Note: the PDK is modified. The flow below ran on ASAP7 with modified .lib files, in which the cells' delays, pin capacitances and power were randomly rescaled. The results are therefore not those of the original ASAP7. The other PDK files (.lef, .gds, wire RC) are unchanged.

[config.mk]
export PLATFORM = asap7
export DESIGN_NAME = vga_timing_gen
export DESIGN_NICKNAME = d
export VERILOG_FILES = /design/src/rtl/vga_timing_gen.sv
export SDC_FILE = /design/constraint.sdc
export NUM_CORES = 1
export LEC_CHECK = 0
export ABC_AREA = 1
export BC_NLDM_LIB_FILES = /design/modified/asap7sc7p5t_AO_RVT_FF_nldm_211120.lib /design/modified/asap7sc7p5t_INVBUF_RVT_FF_nldm_220122.lib /design/modified/asap7sc7p5t_OA_RVT_FF_nldm_211120.lib /design/modified/asap7sc7p5t_SIMPLE_RVT_FF_nldm_211120.lib /design/modified/asap7sc7p5t_SEQ_RVT_FF_nldm_220123.lib
export BUFFER_PORTS_ARGS = -buffer_cell BUFx3_ASAP7_75t_R
export CAP_MARGIN = 30
export CELL_PAD_IN_SITES_DETAIL_PLACEMENT = 0
export CELL_PAD_IN_SITES_GLOBAL_PLACEMENT = 1
export CORE_MARGIN = 1
export CORE_UTILIZATION = 35
export CORNER = BC
export DETAILED_ROUTE_END_ITERATION = 8
export PLACE_DENSITY_LB_ADDON = 0.1
export SYNTH_ARGS = -nofsm -noshare
export SYNTH_HDL_FRONTEND = slang
export SYNTH_SLANG_ARGS = --single-unit
[constraint.sdc]
# times in ps, capacitances in fF
create_clock -name clk -period 208 [get_ports clk]
set_input_delay 20.8 -clock clk [delete_from_list [all_inputs] [get_ports clk]]
set_output_delay 20.8 -clock clk [all_outputs]
set_load 3 [all_outputs]
[src/rtl/vga_timing_gen.sv]
// Parametrised VGA raster timing generator: zero-skew sync/position outputs, pixel
// clock-enable, one-cycle line/frame/vblank strobes and a wrapping frame counter.
module vga_timing_gen #(
    parameter int H_DISPLAY = 640,
    parameter int H_FRONT   = 16,
    parameter int H_SYNC    = 96,
    parameter int H_BACK    = 48,
    parameter int V_DISPLAY = 480,
    parameter int V_BOTTOM  = 10,
    parameter int V_SYNC    = 2,
    parameter int V_TOP     = 33,
    parameter bit H_POL     = 1'b0,
    parameter bit V_POL     = 1'b0,
    parameter int HW        = 10,
    parameter int VW        = 10,
    parameter int FW        = 12
) (
    input  logic          clk,
    input  logic          reset,
    input  logic          pix_en,
    output logic          hsync,
    output logic          vsync,
    output logic          display_on,
    output logic [HW-1:0] hpos,
    output logic [VW-1:0] vpos,
    output logic          line_start,
    output logic          frame_start,
    output logic          vblank_start,
    output logic [FW-1:0] frame_count
);

    localparam int H_TOTAL = H_DISPLAY + H_FRONT + H_SYNC + H_BACK;
    localparam int V_TOTAL = V_DISPLAY + V_BOTTOM + V_SYNC + V_TOP;

    localparam logic [HW-1:0] H_LAST = HW'(H_TOTAL - 1);
    localparam logic [HW-1:0] H_VIS  = HW'(H_DISPLAY);
    localparam logic [HW-1:0] HS_BEG = HW'(H_DISPLAY + H_FRONT);
    localparam logic [HW-1:0] HS_END = HW'(H_DISPLAY + H_FRONT + H_SYNC - 1);
    localparam logic [VW-1:0] V_LAST = VW'(V_TOTAL - 1);
    localparam logic [VW-1:0] V_VIS  = VW'(V_DISPLAY);
    localparam logic [VW-1:0] V_PREB = VW'(V_DISPLAY - 1);
    localparam logic [VW-1:0] VS_BEG = VW'(V_DISPLAY + V_BOTTOM);
    localparam logic [VW-1:0] VS_END = VW'(V_DISPLAY + V_BOTTOM + V_SYNC - 1);

    if (H_DISPLAY <= 0 || H_FRONT <= 0 || H_SYNC <= 0 || H_BACK <= 0 ||
        V_DISPLAY <= 0 || V_BOTTOM <= 0 || V_SYNC <= 0 || V_TOP <= 0) begin : g_bad_timing
        $error("vga_timing_gen: display, porch and sync values must all be non-zero");
    end
    if ((longint'(1) << HW) <= longint'(H_TOTAL - 1)) begin : g_bad_hw
        $error("vga_timing_gen: HW too narrow for H_TOTAL-1");
    end
    if ((longint'(1) << VW) <= longint'(V_TOTAL - 1)) begin : g_bad_vw
        $error("vga_timing_gen: VW too narrow for V_TOTAL-1");
    end

    function automatic logic in_hsync(input logic [HW-1:0] h);
        return (h >= HS_BEG) && (h <= HS_END);
    endfunction

    function automatic logic in_vsync(input logic [VW-1:0] v);
        return (v >= VS_BEG) && (v <= VS_END);
    endfunction

    logic [HW-1:0] hpos_q, hpos_d;
    logic [VW-1:0] vpos_q, vpos_d;
    logic [FW-1:0] frame_q, frame_d;
    logic          hsync_q, hsync_d;
    logic          vsync_q, vsync_d;
    logic          line_q, line_d;
    logic          fstart_q, fstart_d;
    logic          vblank_q, vblank_d;

    // Sync and strobes are decoded from the next position so they land with it.
    always_comb begin
        hpos_d   = hpos_q;
        vpos_d   = vpos_q;
        frame_d  = frame_q;
        line_d   = 1'b0;
        fstart_d = 1'b0;
        vblank_d = 1'b0;
        if (pix_en) begin
            if (hpos_q == H_LAST) begin
                hpos_d = '0;
                line_d = 1'b1;
                if (vpos_q == V_LAST) begin
                    vpos_d   = '0;
                    frame_d  = frame_q + FW'(1);
                    fstart_d = 1'b1;
                end else begin
                    vpos_d   = vpos_q + VW'(1);
                    vblank_d = (vpos_q == V_PREB);
                end
            end else begin
                hpos_d = hpos_q + HW'(1);
            end
        end
        hsync_d = in_hsync(hpos_d) ? H_POL : ~H_POL;
        vsync_d = in_vsync(vpos_d) ? V_POL : ~V_POL;
    end

    always_ff @(posedge clk) begin
        if (reset) begin
            hpos_q   <= '0;
            vpos_q   <= '0;
            frame_q  <= '0;
            hsync_q  <= ~H_POL;
            vsync_q  <= ~V_POL;
            line_q   <= 1'b0;
            fstart_q <= 1'b0;
            vblank_q <= 1'b0;
        end else begin
            hpos_q   <= hpos_d;
            vpos_q   <= vpos_d;
            frame_q  <= frame_d;
            hsync_q  <= hsync_d;
            vsync_q  <= vsync_d;
            line_q   <= line_d;
            fstart_q <= fstart_d;
            vblank_q <= vblank_d;
        end
    end

    assign hpos         = hpos_q;
    assign vpos         = vpos_q;
    assign frame_count  = frame_q;
    assign hsync        = hsync_q;
    assign vsync        = vsync_q;
    assign line_start   = line_q;
    assign frame_start  = fstart_q;
    assign vblank_start = vblank_q;
    assign display_on   = (hpos_q < H_VIS) && (vpos_q < V_VIS) && !reset;

endmodule

[asap7_excerpts/config.mk]
# From asap7/config.mk (excerpt)
# The design's config.mk overrides what is set with ?=.
export DONT_USE_CELLS          = *x1p*_ASAP7* *xp*_ASAP7*
export DONT_USE_CELLS          += SDF* ICG*
export MIN_ROUTING_LAYER       ?= M2
export MIN_CLK_ROUTING_LAYER   ?= M4
export MAX_ROUTING_LAYER       ?= M7
[asap7_excerpts/tech.lef]
# From asap7/lef/asap7_tech_1x_201209.lef (excerpt)
LAYER M1
  TYPE ROUTING ;
  DIRECTION VERTICAL ;
  PITCH 0.036 ;
  WIDTH 0.018 ;
END M1
LAYER M2
  TYPE ROUTING ;
  DIRECTION HORIZONTAL ;
  WIDTH 0.018 ;
  PITCH 0.045 0.036 ;
END M2
LAYER M3
  TYPE ROUTING ;
  DIRECTION VERTICAL ;
  PITCH 0.036 ;
  WIDTH 0.018 ;
END M3
LAYER M4
  TYPE ROUTING ;
  DIRECTION HORIZONTAL ;
  PITCH 0.048 ;
  WIDTH 0.024 ;
END M4
LAYER M5
  TYPE ROUTING ;
  DIRECTION VERTICAL ;
  PITCH 0.048 ;
  WIDTH 0.024 ;
END M5
LAYER M6
  TYPE ROUTING ;
  DIRECTION HORIZONTAL ;
  PITCH 0.064 ;
  WIDTH 0.032 ;
END M6
LAYER M7
  TYPE ROUTING ;
  DIRECTION VERTICAL ;
  PITCH 0.064 ;
  WIDTH 0.032 ;
  TYPE ROUTING ;
  DIRECTION VERTICAL ;
END M7
# From asap7/lef/asap7sc7p5t_28_R_1x_220121a.lef (excerpt)
SITE asap7sc7p5t
  CLASS CORE ;
  SIZE 0.054 BY 0.270 ;
END asap7sc7p5t
[asap7_excerpts/setRC.tcl]
# From asap7/setRC.tcl (excerpt)
# kohm/um and fF/um, for estimates until the routed wires are extracted.
set_layer_rc -layer M2 -resistance 4.62311E-02 -capacitance 1.84542E-01
set_layer_rc -layer M3 -resistance 3.63251E-02 -capacitance 1.53955E-01
set_layer_rc -layer M4 -resistance 2.03083E-02 -capacitance 1.89434E-01
set_layer_rc -layer M5 -resistance 1.93005E-02 -capacitance 1.71593E-01
set_layer_rc -layer M6 -resistance 1.18619E-02 -capacitance 1.76146E-01
set_layer_rc -layer M7 -resistance 1.25311E-02 -capacitance 1.47030E-01
set_wire_rc -signal -resistance 3.23151E-02 -capacitance 1.73323E-01
set_wire_rc -clock -resistance 5.13971E-02 -capacitance 1.44549E-01
[asap7_excerpts/modified/cells.lib]
/* modified .lib: these are not the original PDK's values */
/* Excerpt of the modified library that the flow read. Cells: for some kinds of gate, the type with
   the most total area after synthesis of the first run. It also covers part of the worst setup path
   after layout of the first run. Delay tables are given for some arcs of that path, cut to the rows
   and columns near its slews and loads. Further tables are examples, with their first few index
   points only. Units and nominal conditions, the same in each file, are given once. Other cells,
   attributes and tables are omitted. */
/* /design/modified/asap7sc7p5t_AO_RVT_FF_nldm_211120.lib (modified) */
library (asap7sc7p5t_AO_RVT_FF_nldm_211120) {
  delay_model : table_lookup;
  capacitive_load_unit (1,ff);
  leakage_power_unit : "1pW";
  time_unit : "1ps";
  voltage_unit : "1V";
  input_threshold_pct_fall : 50;
  input_threshold_pct_rise : 50;
  nom_voltage : 0.77;
  output_threshold_pct_fall : 50;
  output_threshold_pct_rise : 50;
  slew_lower_threshold_pct_fall : 10;
  slew_lower_threshold_pct_rise : 10;
  slew_upper_threshold_pct_fall : 90;
  slew_upper_threshold_pct_rise : 90;
  lu_table_template (delay_template_7x7_x1) {
    variable_1 : input_net_transition;
    variable_2 : total_output_net_capacitance;
  }
  cell (AOI21x1_ASAP7_75t_R) {
    area : 0.11664;
    leakage_power () {
      value : 101.799;
    }
    pin (Y) {
      direction : output;
      function : "(!A1 * !B) + (!A2 * !B)";
      max_capacitance : 23.04;
      timing () {
        related_pin : "A1";
        timing_sense : negative_unate;
        timing_type : combinational;
        cell_rise (delay_template_7x7_x1) {
          index_1 ("5, 10");
          index_2 ("0.36, 0.72");
          values ( \
            "5.43101, 6.37398", \
            "6.2866, 7.33489" \
          );
        }
      }
    }
    pin (A1) {
      direction : input;
      capacitance : 1.58693;
    }
    pin (A2) {
      direction : input;
      capacitance : 1.39491;
    }
    pin (B) {
      direction : input;
      capacitance : 1.58927;
    }
  }
}
/* /design/modified/asap7sc7p5t_INVBUF_RVT_FF_nldm_220122.lib (modified) */
library (asap7sc7p5t_INVBUF_RVT_FF_nldm_211120) {
  lu_table_template (delay_template_7x7_x1) {
    variable_1 : input_net_transition;
    variable_2 : total_output_net_capacitance;
  }
  cell (BUFx2_ASAP7_75t_R) {
    area : 0.0729;
    leakage_power () {
      value : 145.254;
    }
    pin (Y) {
      direction : output;
      function : "A";
      max_capacitance : 92.16;
    }
    pin (A) {
      direction : input;
      capacitance : 0.611665;
    }
  }
  cell (BUFx3_ASAP7_75t_R) {
    area : 0.08748;
    pin (Y) {
      direction : output;
      function : "A";
      max_capacitance : 92.16;
      timing () {
        related_pin : "A";
        timing_sense : positive_unate;
        timing_type : combinational;
        cell_rise (delay_template_7x7_x1) {
          index_1 ("5, 10, 20, 40, 80");
          index_2 ("2.88, 5.76, 11.52");
          values ( \
            "12.7399, 15.5218, 20.6239", \
            "14.1865, 16.9578, 22.0526", \
            "16.7952, 19.5786, 24.6322", \
            "20.2834, 23.0981, 28.2402", \
            "24.8236, 27.7141, 32.8759" \
          );
        }
      }
    }
    pin (A) {
      direction : input;
      capacitance : 0.735124;
    }
  }
  cell (INVx1_ASAP7_75t_R) {
    area : 0.04374;
    leakage_power () {
      value : 32.9424;
    }
    pin (Y) {
      direction : output;
      function : "!A";
      max_capacitance : 46.08;
    }
    pin (A) {
      direction : input;
      capacitance : 0.923017;
    }
  }
  cell (INVx2_ASAP7_75t_R) {
    area : 0.05832;
    pin (Y) {
      direction : output;
      function : "!A";
      max_capacitance : 92.16;
      timing () {
        related_pin : "A";
        timing_sense : negative_unate;
        timing_type : combinational;
        cell_rise (delay_template_7x7_x1) {
          index_1 ("10, 20, 40");
          index_2 ("2.88, 5.76");
          values ( \
            "5.71461, 8.26137", \
            "7.54614, 10.6121", \
            "10.0172, 14.1773" \
          );
        }
      }
    }
    pin (A) {
      direction : input;
      capacitance : 1.78261;
    }
  }
}
/* /design/modified/asap7sc7p5t_OA_RVT_FF_nldm_211120.lib (modified) */
library (asap7sc7p5t_OA_RVT_FF_nldm_211120) {
  lu_table_template (delay_template_7x7_x1) {
    variable_1 : input_net_transition;
    variable_2 : total_output_net_capacitance;
  }
  cell (OA21x2_ASAP7_75t_R) {
    area : 0.10206;
    leakage_power () {
      value : 177.589;
    }
    pin (Y) {
      direction : output;
      function : "(A1 * B) + (A2 * B)";
      max_capacitance : 92.16;
      timing () {
        related_pin : "A1";
        timing_sense : positive_unate;
        timing_type : combinational;
        cell_rise (delay_template_7x7_x1) {
          index_1 ("5, 10, 20");
          index_2 ("1.44, 2.88");
          values ( \
            "17.2003, 19.9833", \
            "18.8075, 21.5912", \
            "21.8889, 24.6439" \
          );
        }
      }
    }
    pin (A1) {
      direction : input;
      capacitance : 0.698743;
    }
    pin (A2) {
      direction : input;
      capacitance : 0.732794;
    }
    pin (B) {
      direction : input;
      capacitance : 0.719043;
    }
  }
}
/* /design/modified/asap7sc7p5t_SIMPLE_RVT_FF_nldm_211120.lib (modified) */
library (asap7sc7p5t_SIMPLE_RVT_FF_nldm_250407) {
  lu_table_template (delay_template_7x7) {
    variable_1 : input_net_transition;
    variable_2 : total_output_net_capacitance;
  }
  power_lut_template (power_template_7x7) {
    variable_1 : input_transition_time;
    variable_2 : total_output_net_capacitance;
  }
  cell (AND3x1_ASAP7_75t_R) {
    area : 0.08748;
    cell_leakage_power : 110.91;
    leakage_power () {
      value : 110.91;
    }
    pin (Y) {
      direction : output;
      function : "(A * B * C)";
      max_capacitance : 46.08;
      timing () {
        related_pin : "C";
        timing_sense : positive_unate;
        timing_type : combinational;
        cell_fall (delay_template_7x7) {
          index_1 ("5, 10");
          index_2 ("1.44, 2.88");
          values ( \
            "14.3114, 18.0891", \
            "16.1075, 19.8931" \
          );
        }
      }
    }
    pin (A) {
      direction : input;
      capacitance : 0.810119;
    }
    pin (B) {
      direction : input;
      capacitance : 0.759434;
    }
    pin (C) {
      direction : input;
      capacitance : 0.800317;
    }
  }
  cell (NAND2x1_ASAP7_75t_R) {
    area : 0.08748;
    cell_leakage_power : 76.6739;
    leakage_power () {
      value : 76.6739;
    }
    pin (Y) {
      direction : output;
      function : "(!A) + (!B)";
      max_capacitance : 46.08;
      timing () {
        related_pin : "A";
        timing_sense : negative_unate;
        timing_type : combinational;
        cell_rise (delay_template_7x7) {
          index_1 ("5, 10, 20");
          index_2 ("0.72, 1.44");
          values ( \
            "7.67739, 9.65963", \
            "9.30004, 11.2941", \
            "12.1714, 14.544" \
          );
        }
      }
      internal_power () {
        related_pin : "B";
        rise_power (power_template_7x7) {
          index_1 ("5, 10, 20");
          index_2 ("0.72, 1.44, 2.88");
          values ( \
            "0.214963, 0.235024, 0.25338", \
            "0.196059, 0.213464, 0.233709", \
            "0.189376, 0.199788, 0.213757" \
          );
        }
      }
    }
    pin (A) {
      direction : input;
      capacitance : 1.40267;
    }
    pin (B) {
      direction : input;
      capacitance : 1.40471;
    }
  }
  cell (NOR2x1_ASAP7_75t_R) {
    area : 0.08748;
    cell_leakage_power : 60.5522;
    leakage_power () {
      value : 60.5522;
    }
    pin (Y) {
      direction : output;
      function : "(!A * !B)";
      max_capacitance : 46.08;
      internal_power () {
        related_pin : "B";
        rise_power (power_template_7x7) {
          index_1 ("5, 10");
          index_2 ("0.72, 1.44");
          values ( \
            "0.431255, 0.441221", \
            "0.420174, 0.428439" \
          );
        }
      }
    }
    pin (A) {
      direction : input;
      capacitance : 1.06765;
    }
    pin (B) {
      direction : input;
      capacitance : 1.08211;
    }
  }
  cell (NOR2x2_ASAP7_75t_R) {
    area : 0.1458;
    pin (Y) {
      direction : output;
      function : "(!A * !B)";
      max_capacitance : 92.16;
      timing () {
        related_pin : "B";
        timing_sense : negative_unate;
        timing_type : combinational;
        cell_fall (delay_template_7x7) {
          index_1 ("5, 10");
          index_2 ("1.44, 2.88, 5.76");
          values ( \
            "5.57472, 7.32261, 10.633", \
            "6.84671, 8.72739, 12.0762" \
          );
        }
      }
    }
    pin (A) {
      direction : input;
      capacitance : 2.06614;
    }
    pin (B) {
      direction : input;
      capacitance : 2.18205;
    }
  }
  cell (OR4x1_ASAP7_75t_R) {
    area : 0.10206;
    cell_leakage_power : 62.144;
    leakage_power () {
      value : 62.144;
    }
    pin (Y) {
      direction : output;
      function : "(A) + (B) + (C) + (D)";
      max_capacitance : 46.08;
      timing () {
        related_pin : "A";
        timing_sense : positive_unate;
        timing_type : combinational;
        cell_rise (delay_template_7x7) {
          index_1 ("5, 10");
          index_2 ("0.72, 1.44");
          values ( \
            "12.1836, 14.6992", \
            "13.9244, 16.4431" \
          );
        }
      }
    }
    pin (A) {
      direction : input;
      capacitance : 0.965687;
    }
    pin (B) {
      direction : input;
      capacitance : 0.902058;
    }
    pin (C) {
      direction : input;
      capacitance : 0.900131;
    }
    pin (D) {
      direction : input;
      capacitance : 0.926751;
    }
  }
  cell (XOR2x2_ASAP7_75t_R) {
    area : 0.16038;
    cell_leakage_power : 152.988;
    leakage_power () {
      value : 152.988;
    }
    pin (Y) {
      direction : output;
      function : "(A * !B) + (!A * B)";
      max_capacitance : 92.16;
      timing () {
        related_pin : "A";
        timing_sense : non_unate;
        timing_type : combinational;
        cell_rise (delay_template_7x7) {
          index_1 ("5, 10");
          index_2 ("1.44, 2.88, 5.76");
          values ( \
            "23.0015, 25.5757, 29.9579", \
            "24.4626, 27.0409, 31.4222" \
          );
        }
      }
    }
    pin (A) {
      direction : input;
      capacitance : 0.995826;
    }
    pin (B) {
      direction : input;
      capacitance : 1.08174;
    }
  }
}
/* /design/modified/asap7sc7p5t_SEQ_RVT_FF_nldm_220123.lib (modified) */
library (asap7sc7p5t_SEQ_RVT_FF_nldm_220123) {
  lu_table_template (delay_template_7x7) {
    variable_1 : input_net_transition;
    variable_2 : total_output_net_capacitance;
  }
  power_lut_template (passive_power_template_7x1) {
    variable_1 : input_transition_time;
  }
  cell (DFFHQNx1_ASAP7_75t_R) {
    area : 0.2916;
    leakage_power () {
      value : 128.093;
    }
    pin (QN) {
      direction : output;
      function : "IQN";
      max_capacitance : 46.08;
      timing () {
        related_pin : "CLK";
        timing_sense : non_unate;
        timing_type : rising_edge;
        cell_rise (delay_template_7x7) {
          index_1 ("20, 40");
          index_2 ("0.72, 1.44, 2.88");
          values ( \
            "37.1339, 40.4005, 45.7373", \
            "40.7655, 44.0382, 49.3731" \
          );
        }
      }
    }
    pin (CLK) {
      direction : input;
      capacitance : 0.50113;
      internal_power () {
        when : "(!D * !QN)";
        fall_power (passive_power_template_7x1) {
          index_1 ("5, 10, 20");
          values ( \
            "0.635046, 0.62992, 0.625358" \
          );
        }
      }
    }
    pin (D) {
      direction : input;
      capacitance : 0.596496;
    }
    ff (IQN,IQNN) {
      clocked_on : "CLK";
      next_state : "!D";
    }
  }
}
# results with the modified .lib
# Word level (Yosys, flattened, before mapping)
# Cells that the tools add are included.
[totals]
regBits = 37
inputBits = 3
wordCells = 40
[classes]
n_reduce_logical = 9
n_lt_le_gt_ge = 6
n_bitwise = 2
n_eq_ne = 3
n_mux = 9
addsub = 3
[ops]
columns = ["operator", "n"]
rows = [
  ["$mux 10", 5],
  ["$add 10x1->10 const B", 2],
  ["$eq 10x10->1 const B", 2],
  ["$add 12x1->12 const B", 1],
  ["$eq 10x9->1 const B", 1],
  ["$ge 10x10->1 const B", 1],
  ["$ge 10x9->1 const B", 1],
  ["$le 10x10->1 const B", 1],
  ["$le 10x9->1 const B", 1],
  ["$lt 10x10->1 const B", 1],
  ["$lt 10x9->1 const B", 1],
  ["$logic_and 1x1->1", 4],
  ["$mux 1", 4],
  ["$reduce_or 4->1", 1],
  ["$reduce_and 3->1", 1],
  ["$reduce_or 3->1", 1],
  ["$not 1->1", 2],
  ["$reduce_or 2->1", 1],
  ["$logic_not 1->1", 1],
]

# Longest topological paths before layout
# Gate-level depths: netlist of the first run.
[depth]
word_depth = 7
depth_mapped = 12
depth_no_buf = 11

# Worst setup path before layout of the first run
# No wires, ideal clock.
[synth_path]
path_type = "reg2reg"
startpoint = "reg hpos_q[5], in the netlist hpos[5]"
endpoint = "reg frame_q[9], in the netlist frame_count[9]"
arrival_ps = 205.7
setup_slack_ps = -12.5
stages_incl_launch_ff = 12
required_ps = 193.2
n_path_buf = 0
cell_sequence = "DFFHQNx1 > INVx3 > NOR2x2 > NAND2x2 > NOR3x2 > NAND2x2 > INVx3 > NAND2x2 > NOR2x2 > AND2x4 > AO21x2 > NOR2x2"
[synth_between]
elab_chain_cells = 2
[synth_lines]
columns = ["item", "line_no", "text"]
rows = [
  ["start: declaration", "64", "logic [HW-1:0] hpos_q, hpos_d;"],
  ["start signal: assignment", "112", "hpos_q <= hpos_d;"],
  ["$eq 10x10->1", "82", "if (hpos_q == H_LAST) begin"],
  ["$reduce_and 3->1 (no source line)", "n/a", ""],
  ["end signal: assignment", "114", "frame_q <= frame_d;"],
  ["end: declaration", "66", "logic [FW-1:0] frame_q, frame_d;"],
]
# No other way between the ends.
# A chain may end at the register's enable or synchronous reset.

# Worst setup path after layout of the first run
[layout_path]
startpoint = "reg vpos_q[7], in the netlist vpos[7]"
endpoint = "out display_on"
[layout_between]
elab_chain_cells = 3
[layout_lines]
columns = ["item", "line_no", "text"]
rows = [
  ["start: declaration", "65", "logic [VW-1:0] vpos_q, vpos_d;"],
  ["start signal: assignment", "113", "vpos_q <= vpos_d;"],
  ["$lt 10x9->1", "131", "assign display_on = (hpos_q < H_VIS) && (vpos_q < V_VIS) && !reset;"],
  ["$logic_and 1x1->1 (2 in a row)", "131", ""],
  ["end: declaration", "23", "output logic display_on,"],
]
# No other way between the ends.

# The excerpt's cells in the synthesized netlist of the first run
[synth_cells_by_type]
columns = ["lib_cell", "n", "area_um2"]
rows = [
  ["DFFHQNx1", 37, 10.789],
  ["NOR2x1", 51, 4.461],
  ["NAND2x1", 26, 2.274],
  ["INVx1", 45, 1.968],
  ["AOI21x1", 14, 1.633],
  ["XOR2x2", 8, 1.283],
  ["AND3x1", 14, 1.225],
  ["OA21x2", 10, 1.021],
  ["NOR2x2", 5, 0.729],
  ["INVx2", 7, 0.408],
  ["BUFx2", 4, 0.292],
  ["OR4x1", 2, 0.204],
  ["BUFx3", 1, 0.087],
  ["types not in the excerpt (19)", 53, 6.707],
  ["all cells", 277, 33.082],
]

# Slew, load and delay along the final worst setup path of the first run
# Loads are pin plus wire capacitance. Wire resistance can move a delay away from a plain table lookup.
[layout_path_start]
path_type = "reg2out"
launch_clock_arrival_ps = 37.9
[layout_arcs]
columns = ["lib_cell", "arc", "edge_in_out", "input_wire_delay_ps", "input_slew_ps", "load_fF", "cell_delay_ps"]
rows = [
  ["DFFHQNx1", "CLK to QN", "rise to rise", 0.0, 25.6, 2.67, 45.9],
  ["BUFx3", "A to Y", "rise to rise", 0.2, 24.5, 3.02, 17.6],
  ["NOR2x2", "B to Y", "rise to fall", 0.2, 9.5, 2.95, 8.5],
  ["INVx2", "A to Y", "fall to rise", 0.4, 15.1, 2.99, 6.7],
  ["NOR2x2", "B to Y", "rise to fall", 0.2, 8.5, 1.70, 6.8],
  ["AND3x1", "C to Y", "fall to fall", 0.1, 8.6, 1.86, 16.7],
  ["INVx1", "A to Y", "fall to rise", 0.2, 12.7, 0.94, 5.2],
  ["AND4x1", "A to Y", "rise to rise", 0.1, 6.2, 1.10, 22.2],
  ["BUFx3", "A to Y", "rise to rise", 0.2, 14.6, 3.10, 15.5],
]
[layout_path_end]
arrival_ps = 184.9
required_ps = 187.2
setup_slack_ps = 2.3

# results with the modified .lib
==> impl_metrics.py, run 1 <==
metrics = {
    "run_status": {
        "status": "complete, no violations",
    },
    "die": {
        "design.die.area_um2": 137,
        "fp.dieW_um": 11.7,
        "io_pins": 41,
        "die_y_um": 11.7,
        "core-area_um2": 91.3,
        "row_count": 35,
        "initial_core_util_pct": 36.2,
    },
    "worst_setup_path": {
        "path_max_fanout": 2,
        "regToRegSetupSlack_ps": 7,
        "r2r_cells": 11,
        "r2r_end": "vsync$_SDFF_PP1_",
        "crit_type": "flip-flop to output port",
        "end_kind": "output port",
        "timing.rr.start": "hpos[5]$_SDFF_PP0_",
        "critical_path_required_ps": 187,
        "cp.arrival_ps": 185,
        "critPathLaunchType": "flip-flop",
    },
    "yosys": {
        "yosys_warnings": 1,
        "synth_top_area_share_pct": 32.6,
        "syn_area_um2": 33.1,
        "ys_types": 32,
        "ys_ff_latch": 37,
        "syn_inst": 277,
        "synth.avg_cell_area_um2": 0.119,
        "synth_top_cell_by_area": "DFFHQNx1",
        "seq_area_frac_synth_pct": 32.6,
        "synthTopCellsByArea": "DFFHQNx1 33%, NOR2x1 13%, NAND2x1 6.9%, INVx1 5.9%, AOI21x1 4.9%",
        "synth_nets": 280,
    },
    "finish": {
        "n_fill_cell": 524,
        "drive_above_1_share_pct": 41.5,
        "post-route-util_pct": 47.3,
        "layout.nets": 371,
        "fin_cells": 439,
        "syn2layout_area_growth_pct": 30.5,
        "final_area_um2": 43.2,
        "diodes": 0,
    },
    "clocking": {
        "clkTransAtPathRegs_ps": 26,
        "cts_buffers": 5,
        "cts_htree_levels": 2,
        "ctsRootBufferMaster": "BUFx2",
        "cts_tree": "done",
        "clockBufferDepth": 2,
        "clock-sinks": 37,
        "clkLatencyLatePin_ps": 38,
    },
    "power_and_ir_drop": {
        "p_per_area_mw_per_mm2": 9650,
        "p_total_uw": 417,
        "p_leak_nw": 40.4,
        "vdd_drop_max_mv": 2.52,
    },
    "placement": {
        "place_congestion": 0.499,
        "placed_cells_incl_taps": 416,
        "io_buffers": 40,
        "hpwl_um": 501,
        "placed_cell_area_um2": 41.0,
    },
    "sta": {
        "timing.final.setup_violations": 0,
        "rsz0062_at_grt": "true",
        "fin_worst_skew_ps": 3.11,
        "slew_headroom_pct": 76.0,
        "fin_crit_ps": 206,
        "hold_viol_final": 0,
        "tightest_slew_ps": 76.9,
        "finalSetupTns_ps": 0,
        "fmax_ghz": 4.86,
        "min_period_over_period_pct": 98.9,
        "slew_violations": 0,
    },
    "detailed_routing": {
        "routed_via_density": 5.49,
        "drt_first_iter_violations": 24,
        "wl_um": 642,
        "vias": 2408,
        "post_drt_wl_per_cell_um": 1.46,
        "postRouteAntennaNets": 0,
        "route.detailed.drc": 0,
        "firstDrtPassIters": 3,
    },
    "worst_hold_path": {
        "min_from": "pix_en",
        "hold_depth": 4,
        "hp-class": "input pin to flip-flop",
        "holdPathEnd": "hpos[0]$_SDFF_PP0_",
    },
    "global_routing": {
        "grt_pass1_vias": 2251,
        "grt_overflow_total": 0,
        "grt_first_pass_wirelength_um": 1030,
        "grt_max_degree": 16,
        "track_usage_pct": 5.85,
    },
    "run": {
        "cap_violations": 0,
    },
}
[Yosys cell counts]
cell type and n:
NOR2x2 5, INVx8 1, AND2x2 6, AND2x4 1, NOR3x2 2, OR4x1 2
NAND2x1 26, INVx1 45, NAND2x2 4, AO21x1 11, OAI21x1 6, OA211x2 1
BUFx3 1, BUFx2 4, BUFx12f 1, AND3x1 14, NOR2x1 51, NOR3x1 8
AOI21x1 14, INVx2 7, DFFHQNx1 37, AOI221x1 1, OA21x2 10, AO21x2 1
INVx3 2, NAND3x1 1, BUFx4 1, OR5x1 1, AOI211x1 1, XOR2x2 8
INVx4 1, AND4x1 3
[registers in the layout, indices dropped and copies added (netlist names)]
name          count
frame_count      12
hpos             10
vpos             10
frame_start       1
hsync             1
line_start        1
vblank_start      1
vsync             1
[how the worst max path moves through the flow]
stage                                  end  cells after the start               start
4_1_cts                         display_on                      8  vpos[7]$_SDFF_PP0_
2_1_floorplan  frame_count[9]$_SDFFE_PP0P_                     11  hpos[5]$_SDFF_PP0_
5_1_grt                         display_on                      8  vpos[7]$_SDFF_PP0_
6_report                        display_on                      8  vpos[7]$_SDFF_PP0_
3_3_place_gp   frame_count[9]$_SDFFE_PP0P_                     11  hpos[5]$_SDFF_PP0_
3_5_place_dp   frame_count[9]$_SDFFE_PP0P_                     11  hpos[5]$_SDFF_PP0_
[worst max-delay path, stage by stage (launching register included)]
cell and delay, ps:
DFFHQNx1 46, BUFx3 18, NOR2x2 9, INVx2 7, NOR2x2 7, AND3x1 17
INVx1 5, AND4x1 22, BUFx3 15
[per-stage QoR]
| stage | worst slack [ps] | hold slack, ps |
|---|---|---|
| floorplan | -9.37 | 35.4 |
| global placement | 6.61 | 47.2 |
| detailed placement | 3.98 | 47.7 |
| CTS | 0.103 | 5.28 |
| global route | -5.00 | 5.66 |
| finish | 2.30 | 6.86 |
[timing repair]
item,CTS,global route
hold buffers,0,0
endpoints found under the setup margin,1,2
gates resized for setup,3,1
setup buffers,5,10
gates cloned,0,0
pin swaps,2,8
[cells in the final DEF (no fill, tap or decap), types with 9 or more instances in the layout]
cell,count
AND3x1,14
AO21x1,11
AOI21x1,14
BUFx3,91
DFFHQNx1,35
INVx1,44
INVx2,9
NAND2x1,26
NOR2x1,49
OA21x2,10
[kinds of logic after synthesis]
kind of cell / share of synthesized area, %
DFF: 32.6
buffers and inverters: 10.6
xor gates and xnor gates: 3.88
and+or+nand+nor: 38.1
AOI/OAI and AO/OA: 14.9
[layout make-up]
cell class	instances	area [µm²]	area share, %
clock inverter	1	0.0583	0.135
inverter	56	2.77	6.42
tap	70	2.04	4.73
timing repair buffer	91	7.96	18.4
sequential	37	10.8	25.1
clock buffer	7	0.612	1.42
multi-input combinational	177	18.9	43.8
[power by group]
group	total [mW]	internal, mW	switching, mW
combinational	0.0274	0.00943	0.0179
sequential	0.234	0.233	0.00137
clock	0.155	0.0610	0.0943
[layer usage]
layer | global-route usage, % | share of wire (%) | routed length [µm]
M7 | 0 | 0 | 0
M4 | 2.18 | 6.4 | 41
M5 | 1.86 | 3.4 | 22
M3 | 10.6 | 44 | 283
M2 | 14.0 | 46 | 294
M6 | 0 | 0 | 0
Power figures use the tool's default switching activity.
==> inputs of run 2 (changes only) <==
--- a/config.mk
+++ b/config.mk
@@ -5,7 +5,6 @@
 export SDC_FILE = /design/constraint.sdc
 export NUM_CORES = 1
 export LEC_CHECK = 0
-export ABC_AREA = 1
 export BC_NLDM_LIB_FILES = /design/modified/asap7sc7p5t_AO_RVT_FF_nldm_211120.lib /design/modified/asap7sc7p5t_INVBUF_RVT_FF_nldm_220122.lib /design/modified/asap7sc7p5t_OA_RVT_FF_nldm_211120.lib /design/modified/asap7sc7p5t_SIMPLE_RVT_FF_nldm_211120.lib /design/modified/asap7sc7p5t_SEQ_RVT_FF_nldm_220123.lib
 export BUFFER_PORTS_ARGS = -buffer_cell BUFx3_ASAP7_75t_R
 export CAP_MARGIN = 30
@@ -16,6 +15,7 @@
 export CORNER = BC
 export DETAILED_ROUTE_END_ITERATION = 8
 export PLACE_DENSITY_LB_ADDON = 0.1
+export SETUP_SLACK_MARGIN = 5.0
 export SYNTH_ARGS = -nofsm -noshare
 export SYNTH_HDL_FRONTEND = slang
 export SYNTH_SLANG_ARGS = --single-unit
# results with the modified .lib
==> run 2 against run 1 <==
Net effect:
- the run now ends with setup timing unresolved
- core utilization increased by 7.1 points
- clock skew decreased by 0.40 ps
- fmax decreased by 9.2%
- final cell count decreased by 7.7%
- hold slack improved by 2.9 ps
- synthesized cell count decreased by 20%
- largest cell class unchanged
- highest routed layer unchanged
==> impl_metrics.py, run 2 <==
metrics = {
    "finish": {
        "largest_reg_flops": 12,
        "mostFrequentLayoutCell": "BUFx3",
        "layout.nets": 343,
        "diodes": 0,
        "fin_cells": 405,
        "syn2layout_area_growth_pct": 51.2,
        "final_area_um2": 41.4,
        "drive_above_1_share_pct": 54.0,
        "post-route-util_pct": 54.4,
        "layout_common_cells": "114 x BUFx3, 41 x INVx1, 35 x DFFHQNx1, 14 x AND2x2, 14 x XNOR2x2",
    },
    "die": {
        "io_pins": 41,
        "design.die.area_um2": 118,
        "row_count": 32,
        "initial_core_util_pct": 36.0,
        "core-area_um2": 76.0,
        "fp.dieW_um": 10.8,
        "die_y_um": 10.8,
    },
    "worst_hold_path": {
        "hp-class": "input pin to flip-flop",
    },
    "sta": {
        "rsz0062_at_grt": "true",
        "hold_viol_final": 0,
        "tightest_slew_ps": 60.8,
        "slew_headroom_pct": 81.0,
        "slew_violations": 0,
        "fmax_ghz": 4.41,
        "fin_crit_ps": 227,
        "fin_ws_ps": -18.6,
        "finalSetupTns_ps": -161,
        "min_period_over_period_pct": 109,
        "fin_worst_skew_ps": 2.71,
        "timing.final.setup_violations": 18,
    },
    "placement": {
        "pre_cts_ws_ps": -25.2,
        "placed_cell_area_um2": 37.6,
        "placed_cells_incl_taps": 377,
        "io_buffers": 40,
        "hpwl_um": 435,
        "place_congestion": 0.529,
    },
    "yosys": {
        "synth_most_common_cell": "INVx1",
        "syn_inst": 221,
        "ys_types": 25,
        "yosys_warnings": 1,
        "synthFlopType": "DFFHQNx1",
        "synth_common_cells": "42 x INVx1, 37 x DFFHQNx1, 16 x AND2x2",
        "synth_nets": 224,
        "seq_area_frac_synth_pct": 39.4,
        "synth.avg_cell_area_um2": 0.124,
        "synth_top_area_share_pct": 39.4,
        "synthTopCellsByArea": "DFFHQNx1 39%, XNOR2x2 8.2%, INVx1 6.7%, AND2x2 5.1%, OR3x1 4.5%",
        "ys_async_sr_fraction_pct": 0,
        "syn_area_um2": 27.4,
        "synth_top_cell_by_area": "DFFHQNx1",
        "ys_ff_latch": 37,
    },
    "clocking": {
        "ctsRootBufferMaster": "BUFx2",
        "clkLatencyLatePin_ps": 38,
        "clock-sinks": 37,
        "clkTransAtPathRegs_ps": 25,
        "clockBufferDepth": 2,
        "cts_tree": "done",
        "cts_htree_levels": 2,
        "cts_buffers": 5,
    },
    "power_and_ir_drop": {
        "p_per_area_mw_per_mm2": 11100,
        "vdd_drop_max_mv": 3.14,
        "p_leak_nw": 49.0,
    },
    "detailed_routing": {
        "firstDrtPassIters": 3,
        "m2_length_um": 253,
        "post_drt_wl_per_cell_um": 1.42,
        "m3_length_um": 273,
        "postRouteAntennaNets": 0,
        "routed-wl-m4_um": 31,
        "wl_um": 575,
        "route.detailed.drc": 0,
        "vias": 2181,
        "drt_first_iter_violations": 44,
        "routed_via_density": 5.39,
    },
    "global_routing": {
        "grt_max_degree": 15,
        "grt_pass1_vias": 2157,
        "grt_first_pass_wirelength_um": 956,
        "grt_overflow_total": 0,
        "track_usage_pct": 6.23,
    },
    "worst_setup_path": {
        "critPathLaunchType": "flip-flop",
        "end_kind": "flip-flop",
        "path_max_fanout": 3,
        "critical_path_required_ps": 245,
        "cp.arrival_ps": 264,
        "crit_type": "flip-flop to flip-flop",
    },
    "run": {
        "cap_violations": 0,
    },
    "run_status": {
        "status": "complete, but fails checks",
        "failed_checks": "setup timing",
    },
}
## run 2: cell count changes after synthesis, sizes merged, moves of 5 or more
| cell | before | now |
|---|---|---|
| NOR2 | 56 | 9 |
| NAND2 | 30 | 9 |
| XNOR2 | 0 | 15 |
| INV | 56 | 42 |
| OR3 | 0 | 14 |
| AOI21 | 14 | 2 |
| AND2 | 7 | 16 |
| OR4 | 2 | 11 |
| XOR2 | 8 | 0 |
| OA21 | 10 | 3 |
| AO21 | 12 | 6 |
| BUF | 7 | 13 |
| NOR3 | 10 | 4 |
| OR2 | 0 | 5 |
## run 2: per-stage QoR
step	hold slack, ps	total power [mW]
after floorplan	27.7	0.263
after global placement	40.7	0.276
after detailed placement	40.3	0.275
after CTS	8.34	0.464
after global routing	8.91	0.472
final	9.80	0.460
## run 2: cell type report
cell class                      count  area, µm²
Fill cell                         453       34.7
Multi-Input combinational cell    129       14.4
Timing Repair Buffer              125       11.5
Sequential cell                    37       10.8
Tap cell                           64       1.87
Inverter                           42       1.85
Clock buffer                        8      0.904
## run 2: cell families after synthesis
kind of cell           synth area share, %
flip-flops                            39.4
AND/OR/NAND/NOR                       32.6
buffers and inverters                 10.6
XOR/XNOR                              8.84
AO/OA/AOI/OAI                         8.58
## run 2: critical path: stages (launching register included)
cell and delay, ps:
DFFHQNx2 45, OR2x2 24, OR4x1 42, OR3x1 36, XNOR2x1 20, OR3x1 26
OR5x1 35
## run 2: report_power, final
| part | internal [mW] | leakage [nW] | switching [mW] | total [mW] |
|---|---|---|---|---|
| logic | 0.0150 | 42.6 | 0.0178 | 0.0328 |
| registers | 0.233 | 5.19 | 0.00149 | 0.235 |
| clock network | 0.102 | 1.20 | 0.0905 | 0.193 |
| total | 0.350 | 49.0 | 0.110 | 0.460 |
## run 2: per-layer routing
metal | share of wire (%) | global-route usage [%] | vias up
M1 | - | - | 948
M2 | 44 | 13.6 | 1139
M3 | 47 | 12.3 | 70
M4 | 5.4 | 2.47 | 24
M5 | 2.8 | 2.08 | 0
M6 | 0 | 0 | 0
M7 | 0 | 0 | -
## run 2: what timing repair did
action	CTS	global route
setup endpoints to repair	25	25
hold buffers	1	0
resized for setup	6	11
setup buffers	13	8
pin swaps	16	14
endpoints found under the hold margin	4	0
## run 2: final timing paths
path	startpoint	endpoint	slack [ps]	cells past startpoint
worst max register to register	hpos[2]$_SDFF_PP0_	vsync$_SDFF_PP1_	-19	6
worst max-delay path	hpos[2]$_SDFF_PP0_	vsync$_SDFF_PP1_	-19	6
worst min-delay path	reset	frame_count[10]$_SDFFE_PP0P_	10	3
worst min register to register	frame_count[6]$_SDFFE_PP0P_	frame_count[6]$_SDFFE_PP0P_	43	1
==> inputs of run 3 (changes only) <==
--- a/config.mk
+++ b/config.mk
@@ -15,6 +15,7 @@
 export CORNER = BC
 export DETAILED_ROUTE_END_ITERATION = 8
 export PLACE_DENSITY_LB_ADDON = 0.1
+export REMOVE_ABC_BUFFERS = 1
 export SETUP_SLACK_MARGIN = 5.0
 export SYNTH_ARGS = -nofsm -noshare
 export SYNTH_HDL_FRONTEND = slang
# results with the modified .lib
==> run 3 against run 2 <==
Net effect:
- the flow still finishes with violations (setup timing)
- hold slack lost 1.4 ps
- fmax is 0.36% higher
- non-clock buffer count did not move
- die area stayed put
- core utilization fell by 0.98 points
- critical path type unchanged
- critical endpoint unchanged
- largest cell class unchanged
==> impl_metrics.py, run 3 (synthesis gave the netlist of run 2 again) <==
metrics = {
    "die": {
        "core-area_um2": 76.0,
        "row_count": 32,
        "io_pins": 41,
        "initial_core_util_pct": 36.0,
        "fp.dieW_um": 10.8,
        "die_y_um": 10.8,
        "design.die.area_um2": 118,
    },
    "detailed_routing": {
        "vias": 2201,
        "firstDrtPassIters": 4,
        "drt_first_iter_violations": 22,
        "postRouteAntennaNets": 0,
        "post_drt_wl_per_cell_um": 1.40,
        "wl_um": 567,
        "route.detailed.drc": 0,
        "routed_via_density": 5.43,
    },
    "sta": {
        "fin_crit_ps": 226,
        "fin_ws_ps": -17.8,
        "fin_worst_skew_ps": 3.03,
        "hold_viol_final": 0,
        "fmax_ghz": 4.43,
        "timing.final.setup_violations": 14,
        "slew_violations": 0,
        "slew_headroom_pct": 77.2,
        "min_period_over_period_pct": 109,
        "tightest_slew_ps": 73.0,
        "rsz0062_at_grt": "true",
        "hold_ws_ps": 8.35,
    },
    "finish": {
        "diodes": 0,
        "mostFrequentLayoutCell": "BUFx3",
        "syn2layout_area_growth_pct": 48.5,
        "layout.nets": 343,
        "largest_reg_flops": 12,
        "post-route-util_pct": 53.4,
        "drive_above_1_share_pct": 51.3,
        "layout_common_cells": "117 x BUFx3, 42 x INVx1, 37 x DFFHQNx1, 15 x AND2x2",
    },
    "global_routing": {
        "grt_overflow_total": 0,
        "grt_max_degree": 19,
        "grt.busiest_layer": "M2",
        "track_usage_pct": 5.97,
        "grt_pass1_vias": 2136,
        "grt_util_m3_pct": 12.3,
        "grt_util_m4_pct": 2.07,
        "grt_first_pass_wirelength_um": 917,
        "gr-usage-m2_pct": 12.9,
    },
    "placement": {
        "place_congestion": 0.550,
        "hpwl_um": 437,
        "io_buffers": 40,
    },
    "worst_setup_path": {
        "path_max_fanout": 3,
        "worstPathCellList": "OR2x2 -> OR4x1 -> OR3x1 -> XNOR2x1 -> OR3x1 -> OR5x1",
        "crit_top_cell": "OR3x1",
        "cp.arrival_ps": 262,
        "regToRegSetupSlack_ps": -18,
        "crit_type": "flip-flop to flip-flop",
        "cpLargestDelayFamily": "simple AND/OR/NAND/NOR gates",
        "critical_path_required_ps": 244,
        "r2r_cells": 6,
        "startpoint": "hpos[2]$_SDFF_PP0_",
        "critPathLaunchType": "flip-flop",
        "r2r_end": "vsync$_SDFF_PP1_",
        "critPathSlowestCell": "OR4x1",
        "critPathBufInv": 0,
        "end_kind": "flip-flop",
        "slowest_delay_ps": 41,
        "timing.rr.start": "hpos[2]$_SDFF_PP0_",
    },
    "clocking": {
        "ctsRootBufferMaster": "BUFx2",
        "clockBufferDepth": 2,
        "cts_tree": "done",
        "cts_buffers": 5,
        "clkLatencyLatePin_ps": 37,
        "clkTransAtPathRegs_ps": 24,
        "cts_htree_levels": 2,
        "clock-sinks": 37,
    },
    "worst_hold_path": {
        "hp-class": "input pin to flip-flop",
        "min_from": "reset",
        "holdPathEnd": "frame_count[10]$_SDFFE_PP0P_",
        "hold_depth": 3,
    },
    "power_and_ir_drop": {
        "p_per_area_mw_per_mm2": 10300,
        "p_leak_nw": 47.0,
        "vdd_drop_max_mv": 3.23,
    },
    "run_status": {
        "failed_checks": "setup timing",
        "status": "complete, but fails checks",
    },
    "run": {
        "cap_violations": 0,
    },
}
run 3: cell types whose count changed in the layout (fill, tap and decap cells not counted), sizes merged:
cell	delta
INV	+1
BUF	-1
run 3: worst max path at each step:
stage                                              to  cells after the start
after floorplan           frame_count[8]$_SDFFE_PP0P_                      6
after global placement               vsync$_SDFF_PP1_                      6
after detailed placement             vsync$_SDFF_PP1_                      6
after CTS                            vsync$_SDFF_PP1_                      6
after global routing                 vsync$_SDFF_PP1_                      6
final                                vsync$_SDFF_PP1_                      6
run 3: metal layers:
layer	up-vias	routed length [µm]
M1	949	-
M2	1139	243
M3	82	274
M4	31	32
M5	0	16
M6	0	0
M7	-	0
run 3: final cells by class:
type,instances,area [µm²]
inverter,42,1.84
tap,64,1.87
timing repair buffer,125,11.3
multi-input combinational,129,14.1
fill,440,35.4
clock inverter,1,0.0583
sequential,37,10.8
clock buffer,7,0.612
run 3: worst min-delay path, cell delays in order:
cell and delay [ps]:
BUFx2 10, BUFx3 19, AOI211x1 8
run 3: repair_timing:
action / 4_1_cts / 5_1_grt
hold buffers: 1 / 0
gates resized for setup: 10 / 2
pin swaps: 35 / 12
hold endpoints to repair: 3 / 0
setup buffers: 19 / 2
setup endpoints to repair: 25 / 26
run 3: through the flow:
stage	power (mW)	TNS, ps	setup slack [ps]	area [µm²]	cells
2_1_floorplan	0.260	-729	-72.1	26.3	208
4_1_cts	0.422	-109	-18.1	40.4	404
3_3_place_gp	0.276	-342	-28.6	37.4	377
6_report	0.419	-102	-17.8	40.6	405
5_1_grt	0.432	-203	-22.7	40.6	405
3_5_place_dp	0.276	-357	-30.9	37.4	377
run 3: power by group:
part           leakage, nW  internal, mW  switching [mW]
Combinational         41.2        0.0167          0.0182
Clock                0.723        0.0608          0.0882
Sequential            5.11         0.233         0.00155
